--- src/rtl/spi_slave_pkg.sv ---
// Shared SPI definitions: default word width and slave FSM state encodings.
// The encodings match the master side so traces line up across both ends of the link.
package spi_slave_pkg;

    localparam int SPI_WIDTH = 8;

    localparam logic ST_IDLE   = 1'b0;
    localparam logic ST_ACTIVE = 1'b1;

endpackage

--- src/rtl/spi_sync_edge.sv ---
// Multi-flop synchroniser for an asynchronous input, with single-cycle rise/fall
// pulses derived from the synchronised level.
module spi_sync_edge #(
    parameter int   STAGES    = 2,
    parameter logic RESET_VAL = 1'b0
) (
    input  logic clk,
    input  logic rst,
    input  logic din,
    output logic rise,
    output logic fall
);

    logic [STAGES-1:0] sync_q, sync_d;
    logic              prev_q, prev_d;

    always_comb begin
        sync_d = {sync_q[STAGES-2:0], din};
        prev_d = sync_q[STAGES-1];
    end

    // Reset to the idle level of the line so release never produces a false edge.
    always_ff @(posedge clk or posedge rst) begin
        if (rst) begin
            sync_q <= {STAGES{RESET_VAL}};
            prev_q <= RESET_VAL;
        end else begin
            sync_q <= sync_d;
            prev_q <= prev_d;
        end
    end

    assign rise = sync_q[STAGES-1] & ~prev_q;
    assign fall = ~sync_q[STAGES-1] & prev_q;

endmodule

--- src/rtl/spi_slave.sv ---
// SPI mode-0 slave: oversamples SCLK/CS_n/MOSI in the clk domain, shifts words MSB-first,
// returns a buffered tx word on MISO and reports each received word with a 1-cycle pulse.
module spi_slave
    import spi_slave_pkg::*;
#(
    parameter int                    DATA_WIDTH  = SPI_WIDTH,
    parameter int                    SYNC_STAGES = 2,
    parameter logic [DATA_WIDTH-1:0] TX_DEFAULT  = '0
) (
    input  logic                  clk,
    input  logic                  reset,
    input  logic                  sclk,
    input  logic                  cs_n,
    input  logic                  mosi,
    output logic                  miso,
    output logic                  miso_oe,
    input  logic [DATA_WIDTH-1:0] tx_data,
    input  logic                  tx_valid,
    output logic                  tx_ready,
    output logic [DATA_WIDTH-1:0] rx_data,
    output logic                  rx_valid,
    output logic                  tx_underrun,
    output logic                  busy
);

    localparam int                CNT_W    = $clog2(DATA_WIDTH);
    localparam logic [CNT_W-1:0]  LAST_BIT = CNT_W'(DATA_WIDTH - 1);

    logic sclk_rise, sclk_fall, cs_rise, cs_fall, s_mosi;

    spi_sync_edge #(.STAGES(SYNC_STAGES), .RESET_VAL(1'b0)) u_sclk_sync (
        .clk  (clk),
        .rst  (reset),
        .din  (sclk),
        .rise (sclk_rise),
        .fall (sclk_fall)
    );

    spi_sync_edge #(.STAGES(SYNC_STAGES), .RESET_VAL(1'b1)) u_cs_sync (
        .clk  (clk),
        .rst  (reset),
        .din  (cs_n),
        .rise (cs_rise),
        .fall (cs_fall)
    );

    // Same depth as the sclk path so s_mosi is aligned with the detected sclk edge.
    logic [SYNC_STAGES-1:0] mosi_sync_q, mosi_sync_d;
    assign mosi_sync_d = {mosi_sync_q[SYNC_STAGES-2:0], mosi};
    assign s_mosi      = mosi_sync_q[SYNC_STAGES-1];

    logic                  state_q, state_d;
    logic [CNT_W-1:0]      bit_cnt_q, bit_cnt_d;
    logic [DATA_WIDTH-1:0] txbuf_q, txbuf_d;
    logic                  txfull_q, txfull_d;
    logic [DATA_WIDTH-1:0] shift_tx_q, shift_tx_d;
    logic [DATA_WIDTH-2:0] shift_rx_q, shift_rx_d;
    logic [DATA_WIDTH-1:0] rx_data_q, rx_data_d;
    logic                  rx_valid_q, rx_valid_d;
    logic                  underrun_q, underrun_d;
    logic                  miso_q, miso_d;

    logic                  tx_wr;
    logic                  word_start;
    logic [DATA_WIDTH-1:0] rx_word;

    assign tx_wr   = tx_valid & ~txfull_q;
    assign rx_word = {shift_rx_q, s_mosi};

    always_comb begin
        state_d    = state_q;
        bit_cnt_d  = bit_cnt_q;
        txbuf_d    = txbuf_q;
        txfull_d   = txfull_q;
        shift_tx_d = shift_tx_q;
        shift_rx_d = shift_rx_q;
        rx_data_d  = rx_data_q;
        rx_valid_d = 1'b0;
        underrun_d = 1'b0;
        miso_d     = miso_q;
        word_start = 1'b0;

        if (tx_wr) begin
            txbuf_d  = tx_data;
            txfull_d = 1'b1;
        end

        case (state_q)
            ST_IDLE: begin
                if (cs_fall) begin
                    state_d    = ST_ACTIVE;
                    bit_cnt_d  = '0;
                    word_start = 1'b1;
                end
            end
            default: begin
                if (sclk_rise) begin
                    shift_rx_d = rx_word[DATA_WIDTH-2:0];
                    if (bit_cnt_q == LAST_BIT) begin
                        rx_data_d  = rx_word;
                        rx_valid_d = 1'b1;
                        bit_cnt_d  = '0;
                    end else begin
                        bit_cnt_d = bit_cnt_q + CNT_W'(1);
                    end
                end
                // A CS rise wins over a coincident SCLK fall: no new word is started.
                if (cs_rise) begin
                    state_d   = ST_IDLE;
                    bit_cnt_d = '0;
                end else if (sclk_fall) begin
                    if (bit_cnt_q != '0) begin
                        miso_d     = shift_tx_q[DATA_WIDTH-2];
                        shift_tx_d = shift_tx_q << 1;
                    end else begin
                        word_start = 1'b1;
                    end
                end
            end
        endcase

        if (word_start) begin
            if (txfull_q) begin
                shift_tx_d = txbuf_q;
                txfull_d   = 1'b0;
            end else if (tx_wr) begin
                shift_tx_d = tx_data;
                txfull_d   = 1'b0;
            end else begin
                shift_tx_d = TX_DEFAULT;
                underrun_d = 1'b1;
            end
            miso_d = shift_tx_d[DATA_WIDTH-1];
        end

        if (state_d == ST_IDLE) begin
            miso_d = 1'b0;
        end
    end

    always_ff @(posedge clk or posedge reset) begin
        if (reset) begin
            mosi_sync_q <= '0;
            state_q     <= ST_IDLE;
            bit_cnt_q   <= '0;
            txbuf_q     <= '0;
            txfull_q    <= 1'b0;
            shift_tx_q  <= '0;
            shift_rx_q  <= '0;
            rx_data_q   <= '0;
            rx_valid_q  <= 1'b0;
            underrun_q  <= 1'b0;
            miso_q      <= 1'b0;
        end else begin
            mosi_sync_q <= mosi_sync_d;
            state_q     <= state_d;
            bit_cnt_q   <= bit_cnt_d;
            txbuf_q     <= txbuf_d;
            txfull_q    <= txfull_d;
            shift_tx_q  <= shift_tx_d;
            shift_rx_q  <= shift_rx_d;
            rx_data_q   <= rx_data_d;
            rx_valid_q  <= rx_valid_d;
            underrun_q  <= underrun_d;
            miso_q      <= miso_d;
        end
    end

    assign miso        = miso_q;
    assign miso_oe     = (state_q == ST_ACTIVE);
    assign busy        = (state_q == ST_ACTIVE);
    assign tx_ready    = ~txfull_q;
    assign rx_data     = rx_data_q;
    assign rx_valid    = rx_valid_q;
    assign tx_underrun = underrun_q;

endmodule

--- config.mk ---
export PLATFORM = ihp-sg13g2
export DESIGN_NAME = spi_slave
export DESIGN_NICKNAME = d
export VERILOG_FILES = /design/src/rtl/spi_slave_pkg.sv /design/src/rtl/spi_sync_edge.sv /design/src/rtl/spi_slave.sv
export SDC_FILE = /design/constraint.sdc
export NUM_CORES = 1
export LEC_CHECK = 0
export ABC_AREA = 1
export BUFFER_PORTS_ARGS = -buffer_cell sg13g2_buf_1
export CORE_MARGIN = 24
export CORE_UTILIZATION = 30
export DETAILED_ROUTE_END_ITERATION = 10
export GPL_TIMING_DRIVEN = 1
export RECOVER_POWER = 100
export SYNTH_ARGS = -nofsm -noshare
export SYNTH_HDL_FRONTEND = slang
export SYNTH_SLANG_ARGS = --single-unit
--- constraint.sdc ---
create_clock -name clk -period 2.6 [get_ports clk]
set_input_delay 0.52 -clock clk [delete_from_list [all_inputs] [get_ports clk]]
set_output_delay 0.52 -clock clk [all_outputs]
set_load 0.01 [all_outputs]
--- ihp-sg13g2_excerpts/config.mk ---
# Excerpt of ihp-sg13g2/config.mk
# The design's config.mk overrides what is set with ?=.
export DONT_USE_CELLS += \
sg13g2_lgcp_1 \
sg13g2_sighold \
sg13g2_slgcp_1 \
sg13g2_dfrbp_2
export MIN_ROUTING_LAYER    ?= Metal2
export MAX_ROUTING_LAYER    ?= Metal5
--- ihp-sg13g2_excerpts/tech.lef ---
# Excerpt of ihp-sg13g2/lef/sg13g2_tech.lef
LAYER Metal1
  TYPE ROUTING ;
  DIRECTION HORIZONTAL ;
  PITCH 0.42 ;
  WIDTH 0.16 ;
END Metal1
LAYER Metal2
  TYPE ROUTING ;
  DIRECTION VERTICAL ;
  PITCH 0.48 ;
  WIDTH 0.20 ;
END Metal2
LAYER Metal3
  TYPE ROUTING ;
  DIRECTION HORIZONTAL ;
  PITCH 0.42 ;
  WIDTH 0.20 ;
END Metal3
LAYER Metal4
  TYPE ROUTING ;
  DIRECTION VERTICAL ;
  PITCH 0.48 ;
  WIDTH 0.20 ;
END Metal4
LAYER Metal5
  TYPE ROUTING ;
  DIRECTION HORIZONTAL ;
  PITCH 0.42 ;
  WIDTH 0.20 ;
END Metal5
# Excerpt of ihp-sg13g2/lef/sg13g2_stdcell.lef
SITE CoreSite
  CLASS CORE ;
  SIZE 0.48 BY 3.78 ;
END CoreSite
--- ihp-sg13g2_excerpts/setRC.tcl ---
# Excerpt of ihp-sg13g2/setRC.tcl
# kohm/um and pF/um, for estimates until the routed wires are extracted.
set_layer_rc -layer Metal2 -resistance 2.53519E-03 -capacitance 1.69121E-04
set_layer_rc -layer Metal3 -resistance 1.54329E-03 -capacitance 1.82832E-04
set_layer_rc -layer Metal4 -resistance 6.31424E-04 -capacitance 1.66454E-04
set_layer_rc -layer Metal5 -resistance 6.84051E-04 -capacitance 8.57431E-05
set_wire_rc -signal -resistance 2.07259E-03 -capacitance 1.73072E-04
set_wire_rc -clock -resistance 2.48603E-03 -capacitance 1.44812E-04
--- ihp-sg13g2_excerpts/cells.lib ---
/* Excerpt of the cell library that the flow read, with its values unchanged. It holds, for a
   selection of cell families, the type with the most total area after synthesis (run 1). Some cells
   of the worst setup path after synthesis (run 1) are included. Some of that path's arcs have their
   delay table, with only the index points near the path's slews and loads. Of an arc's conditions,
   only those that set its delay on the path are kept. Everything else is left out. */
/* ihp-sg13g2/lib/sg13g2_stdcell_typ_1p20V_25C.lib */
library (sg13g2_stdcell_typ_1p20V_25C) {
  delay_model : table_lookup;
  capacitive_load_unit (1,pf);
  leakage_power_unit : "1pW";
  time_unit : "1ns";
  voltage_unit : "1V";
  input_threshold_pct_fall : 50;
  input_threshold_pct_rise : 50;
  nom_temperature : 25;
  nom_voltage : 1.2;
  output_threshold_pct_fall : 50;
  output_threshold_pct_rise : 50;
  slew_lower_threshold_pct_fall : 20;
  slew_lower_threshold_pct_rise : 20;
  slew_upper_threshold_pct_fall : 80;
  slew_upper_threshold_pct_rise : 80;
  operating_conditions (sg13g2_stdcell_typ_1p20V_25C) {
    process : 1;
    temperature : 25;
    voltage : 1.2;
  }
  lu_table_template (TIMING_DELAY_7x7ds1) {
    variable_1 : input_net_transition;
    variable_2 : total_output_net_capacitance;
  }
  cell (sg13g2_buf_8) {
    area : 23.5872;
    pin (X) {
      direction : "output";
      function : "A";
      timing () {
        related_pin : "A";
        timing_sense : positive_unate;
        timing_type : combinational;
        cell_rise (TIMING_DELAY_7x7ds1) {
          index_1 ("0.0186, 0.0966, 0.174, 0.3294");
          index_2 ("0.001, 0.1872");
          values ( \
            "0.0558704, 0.128711", \
            "0.0936785, 0.167695", \
            "0.118276, 0.194256", \
            "0.153844, 0.234287" \
          );
        }
      }
    }
    pin (A) {
      direction : "input";
      capacitance : 0.00856578;
    }
  }
  cell (sg13g2_dfrbpq_1) {
    area : 48.9888;
    cell_leakage_power : 510.516;
    pin (Q) {
      direction : "output";
      function : "IQ";
    }
    pin (CLK) {
      direction : "input";
      capacitance : 0.00276968;
    }
    pin (D) {
      direction : "input";
      capacitance : 0.00141962;
    }
    pin (RESET_B) {
      direction : "input";
      capacitance : 0.00508666;
    }
    ff (IQ,IQN) {
      clear : "RESET_B'";
      clocked_on : "CLK";
      next_state : "D";
    }
  }
  cell (sg13g2_inv_1) {
    area : 5.4432;
    pin (Y) {
      direction : "output";
      function : "!(A)";
      timing () {
        related_pin : "A";
        timing_sense : negative_unate;
        timing_type : combinational;
        cell_fall (TIMING_DELAY_7x7ds1) {
          index_1 ("0.0186, 0.0966, 0.174");
          index_2 ("0.001, 0.0234");
          values ( \
            "0.0198838, 0.0721482", \
            "0.0396842, 0.11785", \
            "0.0504068, 0.151895" \
          );
        }
      }
    }
    pin (A) {
      direction : "input";
      capacitance : 0.00286745;
    }
  }
  cell (sg13g2_mux2_1) {
    area : 18.144;
    cell_leakage_power : 246.339;
    pin (X) {
      direction : "output";
      function : "(!S*A0)+(S*A1)";
    }
    pin (A0) {
      direction : "input";
      capacitance : 0.00278055;
    }
    pin (A1) {
      direction : "input";
      capacitance : 0.00288461;
    }
    pin (S) {
      direction : "input";
      capacitance : 0.00505031;
    }
  }
  cell (sg13g2_nand2_1) {
    area : 7.2576;
    cell_leakage_power : 81.2456;
    pin (Y) {
      direction : "output";
      function : "!(A*B)";
      timing () {
        related_pin : "B";
        timing_sense : negative_unate;
        timing_type : combinational;
        cell_fall (TIMING_DELAY_7x7ds1) {
          index_1 ("0.0186, 0.0966, 0.174");
          index_2 ("0.001, 0.0234");
          values ( \
            "0.0350609, 0.128175", \
            "0.0596944, 0.16506", \
            "0.0739712, 0.196359" \
          );
        }
      }
    }
    pin (A) {
      direction : "input";
      capacitance : 0.00288593;
    }
    pin (B) {
      direction : "input";
      capacitance : 0.00297812;
    }
  }
  cell (sg13g2_nand2_2) {
    area : 10.8864;
    pin (Y) {
      direction : "output";
      function : "!(A*B)";
      timing () {
        related_pin : "A";
        timing_sense : negative_unate;
        timing_type : combinational;
        cell_fall (TIMING_DELAY_7x7ds1) {
          index_1 ("0.0186, 0.0966");
          index_2 ("0.001, 0.0468");
          values ( \
            "0.027759, 0.128487", \
            "0.0486642, 0.169885" \
          );
        }
      }
    }
    pin (A) {
      direction : "input";
      capacitance : 0.00559162;
    }
    pin (B) {
      direction : "input";
      capacitance : 0.00571313;
    }
  }
  cell (sg13g2_nor2_2) {
    area : 10.8864;
    pin (Y) {
      direction : "output";
      function : "!(A+B)";
      timing () {
        related_pin : "B";
        timing_sense : negative_unate;
        timing_type : combinational;
        cell_rise (TIMING_DELAY_7x7ds1) {
          index_1 ("0.0186, 0.0966, 0.174");
          index_2 ("0.001, 0.0234, 0.039, 0.0648");
          values ( \
            "0.0310609, 0.0993172, 0.144975, 0.219761", \
            "0.0515849, 0.133242, 0.179925, 0.255235", \
            "0.062146, 0.161613, 0.212425, 0.289809" \
          );
        }
      }
    }
    pin (A) {
      direction : "input";
      capacitance : 0.00580332;
    }
    pin (B) {
      direction : "input";
      capacitance : 0.00560432;
    }
  }
  cell (sg13g2_o21ai_1) {
    area : 9.072;
    pin (Y) {
      direction : "output";
      function : "!((A1+A2)*B1)";
      timing () {
        related_pin : "B1";
        timing_sense : negative_unate;
        timing_type : combinational;
        when : "(!A1 * A2)";
        cell_rise (TIMING_DELAY_7x7ds1) {
          index_1 ("0.0186, 0.0966");
          index_2 ("0.001, 0.0234");
          values ( \
            "0.0262113, 0.103863", \
            "0.049992, 0.147256" \
          );
        }
      }
    }
    pin (A1) {
      direction : "input";
      capacitance : 0.00337155;
    }
    pin (A2) {
      direction : "input";
      capacitance : 0.0033406;
    }
    pin (B1) {
      direction : "input";
      capacitance : 0.00320963;
    }
  }
}
* Use of the excerpt's cells after synthesis (run 1)
Instances and area:
- dfrbpq_1 | count 46, area of all instances 2253.5 um^2
- nand2_1 | count 31, area of all instances 225.0 um^2
- mux2_1 | count 8, area of all instances 145.2 um^2
- inv_1 | count 26, area of all instances 141.5 um^2
- o21ai_1 | count 12, area of all instances 108.9 um^2
- nor2_2 | count 5, area of all instances 54.4 um^2
- buf_8 | count 2, area of all instances 47.2 um^2
- nand2_2 | count 4, area of all instances 43.5 um^2
- other types (14) | count 60, area of all instances 576.7 um^2
- all cells | count 194, area of all instances 3595.8 um^2

* Worst setup path after synthesis (run 1), arc by arc
OpenSTA, ideal clock, no wires.
Launch: path type input -> register, arrival at the input port 0.5200 ns
Arc by arc:
- inv_1 | timing arc A -> Y, edge in and out rise -> fall, input slew 0.0000 ns, output load 0.0109 pF, cell delay 0.0356 ns, arrival at the output 0.5556 ns
- nor2_2 | timing arc B -> Y, edge in and out fall -> rise, input slew 0.0356 ns, output load 0.0272 pF, cell delay 0.1178 ns, arrival at the output 0.6734 ns
- buf_8 | timing arc A -> X, edge in and out rise -> rise, input slew 0.1295 ns, output load 0.0480 pF, cell delay 0.1230 ns, arrival at the output 0.7964 ns
- nand2_2 | timing arc A -> Y, edge in and out rise -> fall, input slew 0.0416 ns, output load 0.0062 pF, cell delay 0.0461 ns, arrival at the output 0.8426 ns
- o21ai_1 | timing arc B1 -> Y, edge in and out fall -> rise, input slew 0.0353 ns, output load 0.0031 pF, cell delay 0.0390 ns, arrival at the output 0.8816 ns
- nand2_1 | timing arc B -> Y, edge in and out rise -> fall, input slew 0.0710 ns, output load 0.0031 pF, cell delay 0.0612 ns, arrival at the output 0.9428 ns
- o21ai_1 | timing arc B1 -> Y, edge in and out fall -> rise, input slew 0.0417 ns, output load 0.0014 pF, cell delay 0.0348 ns, arrival at the output 0.9775 ns
End of the path: arrival 0.9775 ns, data required time 2.4719 ns, path slack 1.4944 ns

==> impl_metrics.ini, run 1 <==
[logic_synthesis]
yosys_warnings = 1
syn_inst = 194
ys.flop_type = dfrbpq_1
ys_seq_elements = 46
synth_top_area_share = 0.6267
synth_largest_area_cell = dfrbpq_1
netlist_top_cells_count = 46 x dfrbpq_1, 31 x nand2_1, 26 x inv_1
synth.area.top_cells = dfrbpq_1 63%, nand2_1 6.3%, nand3_1 5.0%
ys_types = 22
synth_most_common_cell = dfrbpq_1
synth_fp_nets = 208
syn_avg_cell_area_um2 = 18.54
syn_area_mm2 = 0.003596
synth_seq_area_share = 0.6267

[timing]
skew_ns = 0.005556
final.setup.tns_ns = 0
rsz0062_at_grt = false
drv_fanout = 0
final.min_clock_period_ns = 1.364
max_slew_margin = 0.8976
fin_ws_ns = 1.236
worstMarginPinSlew_ns = 0.2567
fmax_ghz = 0.7332
finalCritPeriodShare = 0.5246
setup_viol = 0
hold_violations = 0
finalMaxSlewViolations = 0

[cells_and_area]
layout-drive-gt1-share = 0.08714
syn_to_final_growth_pct = 9.284
fin_cells = 241
antenna_cells = 0
finalNetCount = 255
finalCoreUtilization = 0.3393

[floorplan]
ios = 28
core_area_mm2 = 0.01158
row_count = 28
dieArea_mm2 = 0.02480
initial_core_util = 0.3105
die_h_um = 157.5
die_w_um = 157.5
tap_cells = 0

[critical_path]
critical_path.most_common_cell = nand2_1
worstPathArrival_ns = 1.49
path_class = reg -> reg
cp-end-kind = flop
required_ns = 2.72
max_stage_delay_ns = 0.27
cp_cell_sequence = inv_4 > a21oi_1 > nand2_1 > nand2_1 > buf_1 > nand2_1 > nand3_1 > nand2_1
critPathLaunchType = flop
critPathMaxFanout = 8
cp_slowest_cell = nand2_1

[global_route]
busiest_layer = Metal2
use_metal4 = 0
first_global_vias = 1401
grt_max_degree = 9
use_metal2 = 0.07951
track_usage = 0.03172
grt_overflow = 0
use_metal3 = 0.05063
grt_pass1_wl_mm = 8.431
antenna_found_initial = 0

[route]
vias_per_cell = 5.598
drtAntennaViolNets = 0
vias = 1349
drtIter0Drc = 42
totalWireLength_mm = 5.257
avgRoutedWirePerCell_um = 21.81
dr.pass1.iters = 4
drc = 0

[clock_network]
clk_pin_slew_ns = 0.05
clock_sinks = 46
root_buffer = buf_4
cts_setup_buffers = 0
cts_resized = 0
cts_hold_buf = 0
clk_latency_ns = 0.23
cts_tree = done
htreeDepth = 3
cts_buffer_depth = 2
cts_inserted_buffers = 9

[hold_path]
worstHoldPathType = reg -> reg

[outcome]
outcome = finished clean

[power_and_ir_drop]
max-vdd-ir-drop_uv = 4861
p_leak_uw = 0.4939
power_density_mw_per_mm2 = 414.5

[placed_design]
port_buffers = 27
hpwl_mm = 4.078
dp_slack_ns = 1.192
gp_congestion = 0.4657
placed_cells = 230

[job]
drv_cap = 0
[logic make-up after synthesis]
logic type             synth area share
flip-flops                       0.6267
AO/OA/AOI/OAI                   0.08267
AND/OR/NAND/NOR                  0.1721
multiplexers                    0.04037
buffers and inverters           0.07821
[worst paths after layout]
path	start	to	slack, ns	depth (start not counted)
max	busy	miso	1.24	8
min	u_cs_sync.sync_q[0]	u_cs_sync.sync_q[1]	0.20	0
max reg2reg	busy	miso	1.24	8
min reg2reg	u_cs_sync.sync_q[0]	u_cs_sync.sync_q[1]	0.20	0
max in group asynchronous	reset	u_cs_sync.sync_q[0]	1.49	4
min in group asynchronous	reset	shift_tx_q[0]	0.59	2
[layout by cell type (no fill, tap or decap)]
cell type  count
inv_2          1
nor2b_1        1
a21oi_2        1
a22oi_1        8
nor2_2         3
inv_4          3
inv_1         28
dfrbpq_1      46
and3_1         1
buf_4          9
a21oi_1        9
nor2_1        10
buf_1         43
mux2_1         8
nor2b_2        2
o21ai_1       12
nand2b_1       1
nand2_2        2
nand3_1       20
nand2_1       33
[state kept, by name (all words and copies together) (netlist names), 2 cells and up]
signal / cells
rx_data: 8
txbuf_q: 8
shift_rx_q: 7
shift_tx_q: 7
bit_cnt_q: 3
mosi_sync_q: 2
u_cs_sync.sync_q: 2
u_sclk_sync.sync_q: 2
[per-stage QoR]
step | power (uW) | hold slack [ns] | area (um^2)
floorplan | 1317 | 0.1836 | 3596
global placement | 1362 | 0.1857 | 3808
detailed placement | 1368 | 0.1842 | 3808
CTS | 1647 | 0.1981 | 3950
global route | 1709 | 0.1964 | 3930
finish | 1629 | 0.1953 | 3930
[area by class of cell]
type                    count  area, um^2
fillers                   750        7653
clock buffers               9       130.6
clock inverters             2       10.89
multi-input cells         111        1041
flip-flops and latches     46        2253
inverters                  30       181.4
repair buffers             43       312.1
[worst max-delay path, delay by kind of cell, from the launching register on]
kind / cells / cell delay, ns
compound gates: 1 / 0.21
buf+inv: 2 / 0.19
flops: 1 / 0.25
simple gates: 5 / 0.60
[report_power, final]
group	switching [uW]	internal [uW]
clock network	148	129
registers	41.4	1120
logic	104	85.1
total	293	1340
[routing by layer]
metal,routed length [um],vias up,part of all wire
Metal1,-,759,-
Metal2,2934,582,0.56
Metal3,2281,8,0.43
Metal4,41,0,0.0078
Metal5,0,-,0
(Power assumes the default switching activity.)
==> inputs of run 2 (changes only) <==
==> constraint.sdc (replaced) <==
create_clock -name clk -period 1.22 [get_ports clk]
set_input_delay 0.244 -clock clk [delete_from_list [all_inputs] [get_ports clk]]
set_output_delay 0.244 -clock clk [all_outputs]
set_load 0.01 [all_outputs]
==> run 2 against run 1 <==
Effect of this change: worst setup slack worse by 1.1 ns; combinational power is 120% higher; routed wire length is 0.65% higher; final area is 0.88% higher; sequential cell count stayed put; critical endpoint is now shift_tx_q[4]; largest cell class unchanged; highest routed layer unchanged.
==> impl_metrics.ini, run 2 (same netlist as run 1, synthesis figures left out) <==
[timing]
rsz0062_at_grt = false
hold_violations = 0
worstMarginPinSlew_ns = 0.2594
max_slew_margin = 0.8965
final.min_clock_period_ns = 1.062
finalMaxSlewViolations = 0
fmax_ghz = 0.9418
final.setup.tns_ns = 0
setup_viol = 0
finalCritPeriodShare = 0.8704
skew_ns = 0.004875
drv_fanout = 0

[floorplan]
ios = 28
die_h_um = 157.5
tap_cells = 0
die_w_um = 157.5
dieArea_mm2 = 0.02480
row_count = 28
core_area_mm2 = 0.01158
initial_core_util = 0.3105

[clock_network]
cts_hold_buf = 0
cts_inserted_buffers = 9
cts_tree = done
cts_resized = 0
clk_latency_ns = 0.23
clock_sinks = 46
clk_pin_slew_ns = 0.05
htreeDepth = 3
cts_setup_buffers = 0
root_buffer = buf_4
cts_buffer_depth = 2

[cells_and_area]
syn_to_final_growth_pct = 10.24
finalNetCount = 258
finalCoreUtilization = 0.3423
antenna_cells = 0
layout-drive-gt1-share = 0.1025
layout_common_cells = 46 x dfrbpq_1, 45 x buf_1, 31 x nand2_1, 28 x inv_1, 20 x nand3_1
final_common_cell = dfrbpq_1

[placed_design]
gp_congestion = 0.4732
hpwl_mm = 4.139
port_buffers = 27

[critical_path]
cp_cell_sequence = inv_4 > a21oi_2 > a21oi_1 > nor2_2 > buf_1 > nand3_1 > nand2_1
critPathLaunchType = flop
critPathMaxFanout = 8
path_depth = 7
cp-end-kind = flop
critPathBufInv = 2
rr_worst_depth = 7
max_stage_delay_ns = 0.25
worstPathArrival_ns = 1.18
path_class = reg -> reg
required_ns = 1.33
critical-path-top-delay-family = flip-flops
cp_slowest_cell = dfrbpq_1

[route]
avgRoutedWirePerCell_um = 21.68
drc = 0
totalWireLength_mm = 5.291
drtIter0Drc = 44
vias = 1356
dr.pass1.iters = 4
drtAntennaViolNets = 0
vias_per_cell = 5.557

[power_and_ir_drop]
p_leak_uw = 0.4871
max-vdd-ir-drop_uv = 8245
power_density_mw_per_mm2 = 878.0

[outcome]
outcome = finished clean

[hold_path]
worstHoldPathType = in -> reg
hold_path_depth = 1

[global_route]
grt_max_degree = 9
first_global_vias = 1499
track_usage = 0.03213
grt_pass1_wl_mm = 8.632
grt_overflow = 0
antenna_found_initial = 0

[job]
drv_cap = 0
[run 2: final cells by class]
cell class                      instances  area [um^2]
Clock buffer                            9        130.6
Clock inverter                          2        10.89
Fill cell                             774         7619
Inverter                               30        181.4
Multi-Input combinational cell        111         1052
Sequential cell                        46         2253
Timing Repair Buffer                   46        335.7
[run 2: final timing paths]
check | startpoint | to | slack, ns
worst max-delay path | busy | shift_tx_q[4] | 0.16
worst min-delay path | mosi | mosi_sync_q[0] | 0.09
worst max register to register | busy | shift_tx_q[4] | 0.16
worst min register to register | u_cs_sync.sync_q[0] | u_cs_sync.sync_q[1] | 0.19
max in group asynchronous | reset | txbuf_q[7] | 0.42
min in group asynchronous | reset | mosi_sync_q[1] | 0.27
[run 2: metrics by stage]
stage	power (uW)	setup WS, ns	instances	cell area (um^2)	hold slack [ns]
final	3481	0.1582	244	3964	0.08878
after global routing	3657	0.04517	244	3964	0.05452
after CTS	3532	0.1372	244	4010	0.07676
after detailed placement	2935	0.1398	233	3868	0.1850
after global placement	2925	0.1973	233	3868	0.1843
after floorplan	2805	0.3343	194	3598	0.1836
[run 2: report_power, final]
group | switching (uW) | internal (uW)
clock network | 317 | 276
registers | 84.6 | 2390
logic | 231 | 184
[run 2: metal layers]
metal   wire length (um)  vias to the layer above  track usage
Metal3              2334                        2      0.05351
Metal4                15                        0            0
Metal2              2941                      585      0.07764
Metal5                 0                        -            0
Metal1                 -                      769            -
==> inputs of run 3 (changes only) <==
--- a/config.mk
+++ b/config.mk
@@ -14,4 +14,5 @@
 export RECOVER_POWER = 100
 export SYNTH_ARGS = -nofsm -noshare
 export SYNTH_HDL_FRONTEND = slang
+export SYNTH_HIERARCHICAL = 1
 export SYNTH_SLANG_ARGS = --single-unit
==> run 3 against run 2 <==
Effect of this change: final area up 3.4%; combinational power up 67%; utilization up 0.55 points; worst setup slack worse by 0.0052 ns; critical path depth up 1; via count up 7.3%; clock skew up 0.00066 ns; synthesized cell count up 12%.
==> impl_metrics.ini, run 3 <==
[outcome]
outcome = finished clean

[floorplan]
initial_core_util = 0.3174
die_w_um = 159.7
tap_cells = 0
core_area_mm2 = 0.01179
row_count = 28
die_h_um = 159.7
dieArea_mm2 = 0.02550
ios = 28

[timing]
final.min_clock_period_ns = 1.067
holdWs_ns = 0.09166
hold_violations = 0
fmax_ghz = 0.9372
max_slew_margin = 0.9081
finalMaxSlewViolations = 0
fin_ws_ns = 0.1530
setup_viol = 0
skew_ns = 0.005532
rsz0062_at_grt = false
final.setup.tns_ns = 0
finalCritPeriodShare = 0.8746
drv_fanout = 0
worstMarginPinSlew_ns = 0.2305

[critical_path]
worstPathArrival_ns = 1.19
required_ns = 1.34
critPathLaunchType = flop
path_class = reg -> reg
cp-end-kind = flop
cp_slowest_cell = dfrbpq_1
cp_cell_sequence = inv_1 > nor2_1 > nand2_2 > nand2_2 > buf_1 > nand2_1 > nor2b_1 > nor2b_1
max_stage_delay_ns = 0.24
critPathMaxFanout = 8

[global_route]
grt_max_degree = 9
first_global_vias = 1543
grt_overflow = 0
grt_pass1_wl_mm = 9.576
track_usage = 0.03360
antenna_found_initial = 0

[logic_synthesis]
ys_seq_elements = 46
syn_avg_cell_area_um2 = 17.24
synth_seq_area_share = 0.6023
synth_most_common_cell = nand2_1
ys.flop_type = dfrbpq_1
netlist_top_cells_count = 48 x nand2_1, 46 x dfrbpq_1, 26 x inv_1
synth_largest_area_cell = dfrbpq_1
yosys_warnings = 5
ys_types = 24
syn_area_mm2 = 0.003741
synth.area.top_cells = dfrbpq_1 60%, nand2_1 9.3%, o21ai_1 5.8%
synth_fp_nets = 231
synth_top_area_share = 0.6023
syn_inst = 217

[power_and_ir_drop]
pwr-share-seq = 0.675
sw_frac_of_total = 0.2037
p_leak_uw = 0.4962
p_int_uw = 3149
clockPowerShare = 0.150
power_density_mw_per_mm2 = 965.1
max-vdd-ir-drop_uv = 10440
switchingPower_uw = 805.8
p_comb_frac = 0.175

[route]
drtAntennaViolNets = 0
drtIter0Drc = 102
drc = 0
vias_per_cell = 5.470
vias = 1455
totalWireLength_mm = 5.884
dr.pass1.iters = 4
avgRoutedWirePerCell_um = 22.12

[cells_and_area]
finalNetCount = 280
fin_cells = 266
antenna_cells = 0
final_common_cell = nand2_1
syn_to_final_growth_pct = 9.554
layout_common_cells = 49 x nand2_1, 46 x dfrbpq_1, 43 x buf_1, 31 x inv_1, 24 x o21ai_1
layout-drive-gt1-share = 0.1165
finalCoreUtilization = 0.3478

[clock_network]
cts_inserted_buffers = 9
clk_pin_slew_ns = 0.05
cts_resized = 0
clk_latency_ns = 0.23
cts_buffer_depth = 2
root_buffer = buf_4
cts_hold_buf = 0
cts_setup_buffers = 0
htreeDepth = 3
cts_tree = done
clock_sinks = 46

[placed_design]
hpwl_mm = 4.547
dp_slack_ns = 0.2046
port_buffers = 27
placed_cells = 255
gp_congestion = 0.5164

[hold_path]
worstHoldPathType = in -> reg

[job]
drv_cap = 0
run 3: per-layer routing:
| layer | part of all wire | wire length (um) | vias to the layer above | track usage |
|---|---|---|---|---|
| Metal5 | 0 | 0 | - | 0 |
| Metal4 | 0.0020 | 12 | 0 | 0 |
| Metal3 | 0.44 | 2570 | 4 | 0.05396 |
| Metal2 | 0.56 | 3300 | 632 | 0.08367 |
| Metal1 | - | - | 819 | - |
run 3: worst paths after layout:
| path | start | end | slack [ns] | depth (start not counted) |
|---|---|---|---|---|
| setup / recovery | busy | shift_tx_q[5] | 0.15 | 8 |
| hold / removal | mosi | mosi_sync_q[0] | 0.09 | 1 |
| setup reg to reg | busy | shift_tx_q[5] | 0.15 | 8 |
| hold reg to reg | mosi_sync_q[0] | mosi_sync_q[1] | 0.19 | 0 |
| max in group asynchronous | reset | mosi_sync_q[0] | 0.34 | 4 |
| min in group asynchronous | reset | u_cs_sync/sync_q[1] | 0.28 | 2 |
run 3: area by class of cell:
class / instances / area, um^2
timing repair buffer: 44 / 321.1
fill: 768 / 7688
sequential: 46 / 2253
clock buffer: 9 / 130.6
inverter: 33 / 197.8
clock inverter: 2 / 10.89
multi-input combinational: 132 / 1185
run 3: power by group through the flow:
stage | logic (uW) | registers, uW | clock network (uW)
6_report | 691 | 2670 | 594
5_1_grt | 783 | 2700 | 682
4_1_cts | 724 | 2680 | 617
3_5_place_dp | 714 | 2700 | 0
3_3_place_gp | 703 | 2690 | 0
2_1_floorplan | 556 | 2670 | 0
run 3: worst max-delay path: cells and delay by family, from the launching register on:
kind,cells,cell delay [ns]
buffers and inverters,2,0.28
flip-flops,1,0.24
AND/OR/NAND/NOR,6,0.44
run 3: kinds of logic (layout without fill, tap and decap cells):
group	Yosys count	count (layout)	synth area share
mux	2	2	0.009700
flops	46	46	0.6023
compound gates	28	28	0.06932
buf+inv	39	88	0.07808
simple gates	102	102	0.2406
run 3: per-stage QoR:
stage | instance area [um^2] | total power (uW)
3_5_place_dp | 4046 | 3419
5_1_grt | 4099 | 4169
2_1_floorplan | 3741 | 3221
6_report | 4099 | 3956
3_3_place_gp | 4046 | 3396
4_1_cts | 4188 | 4019
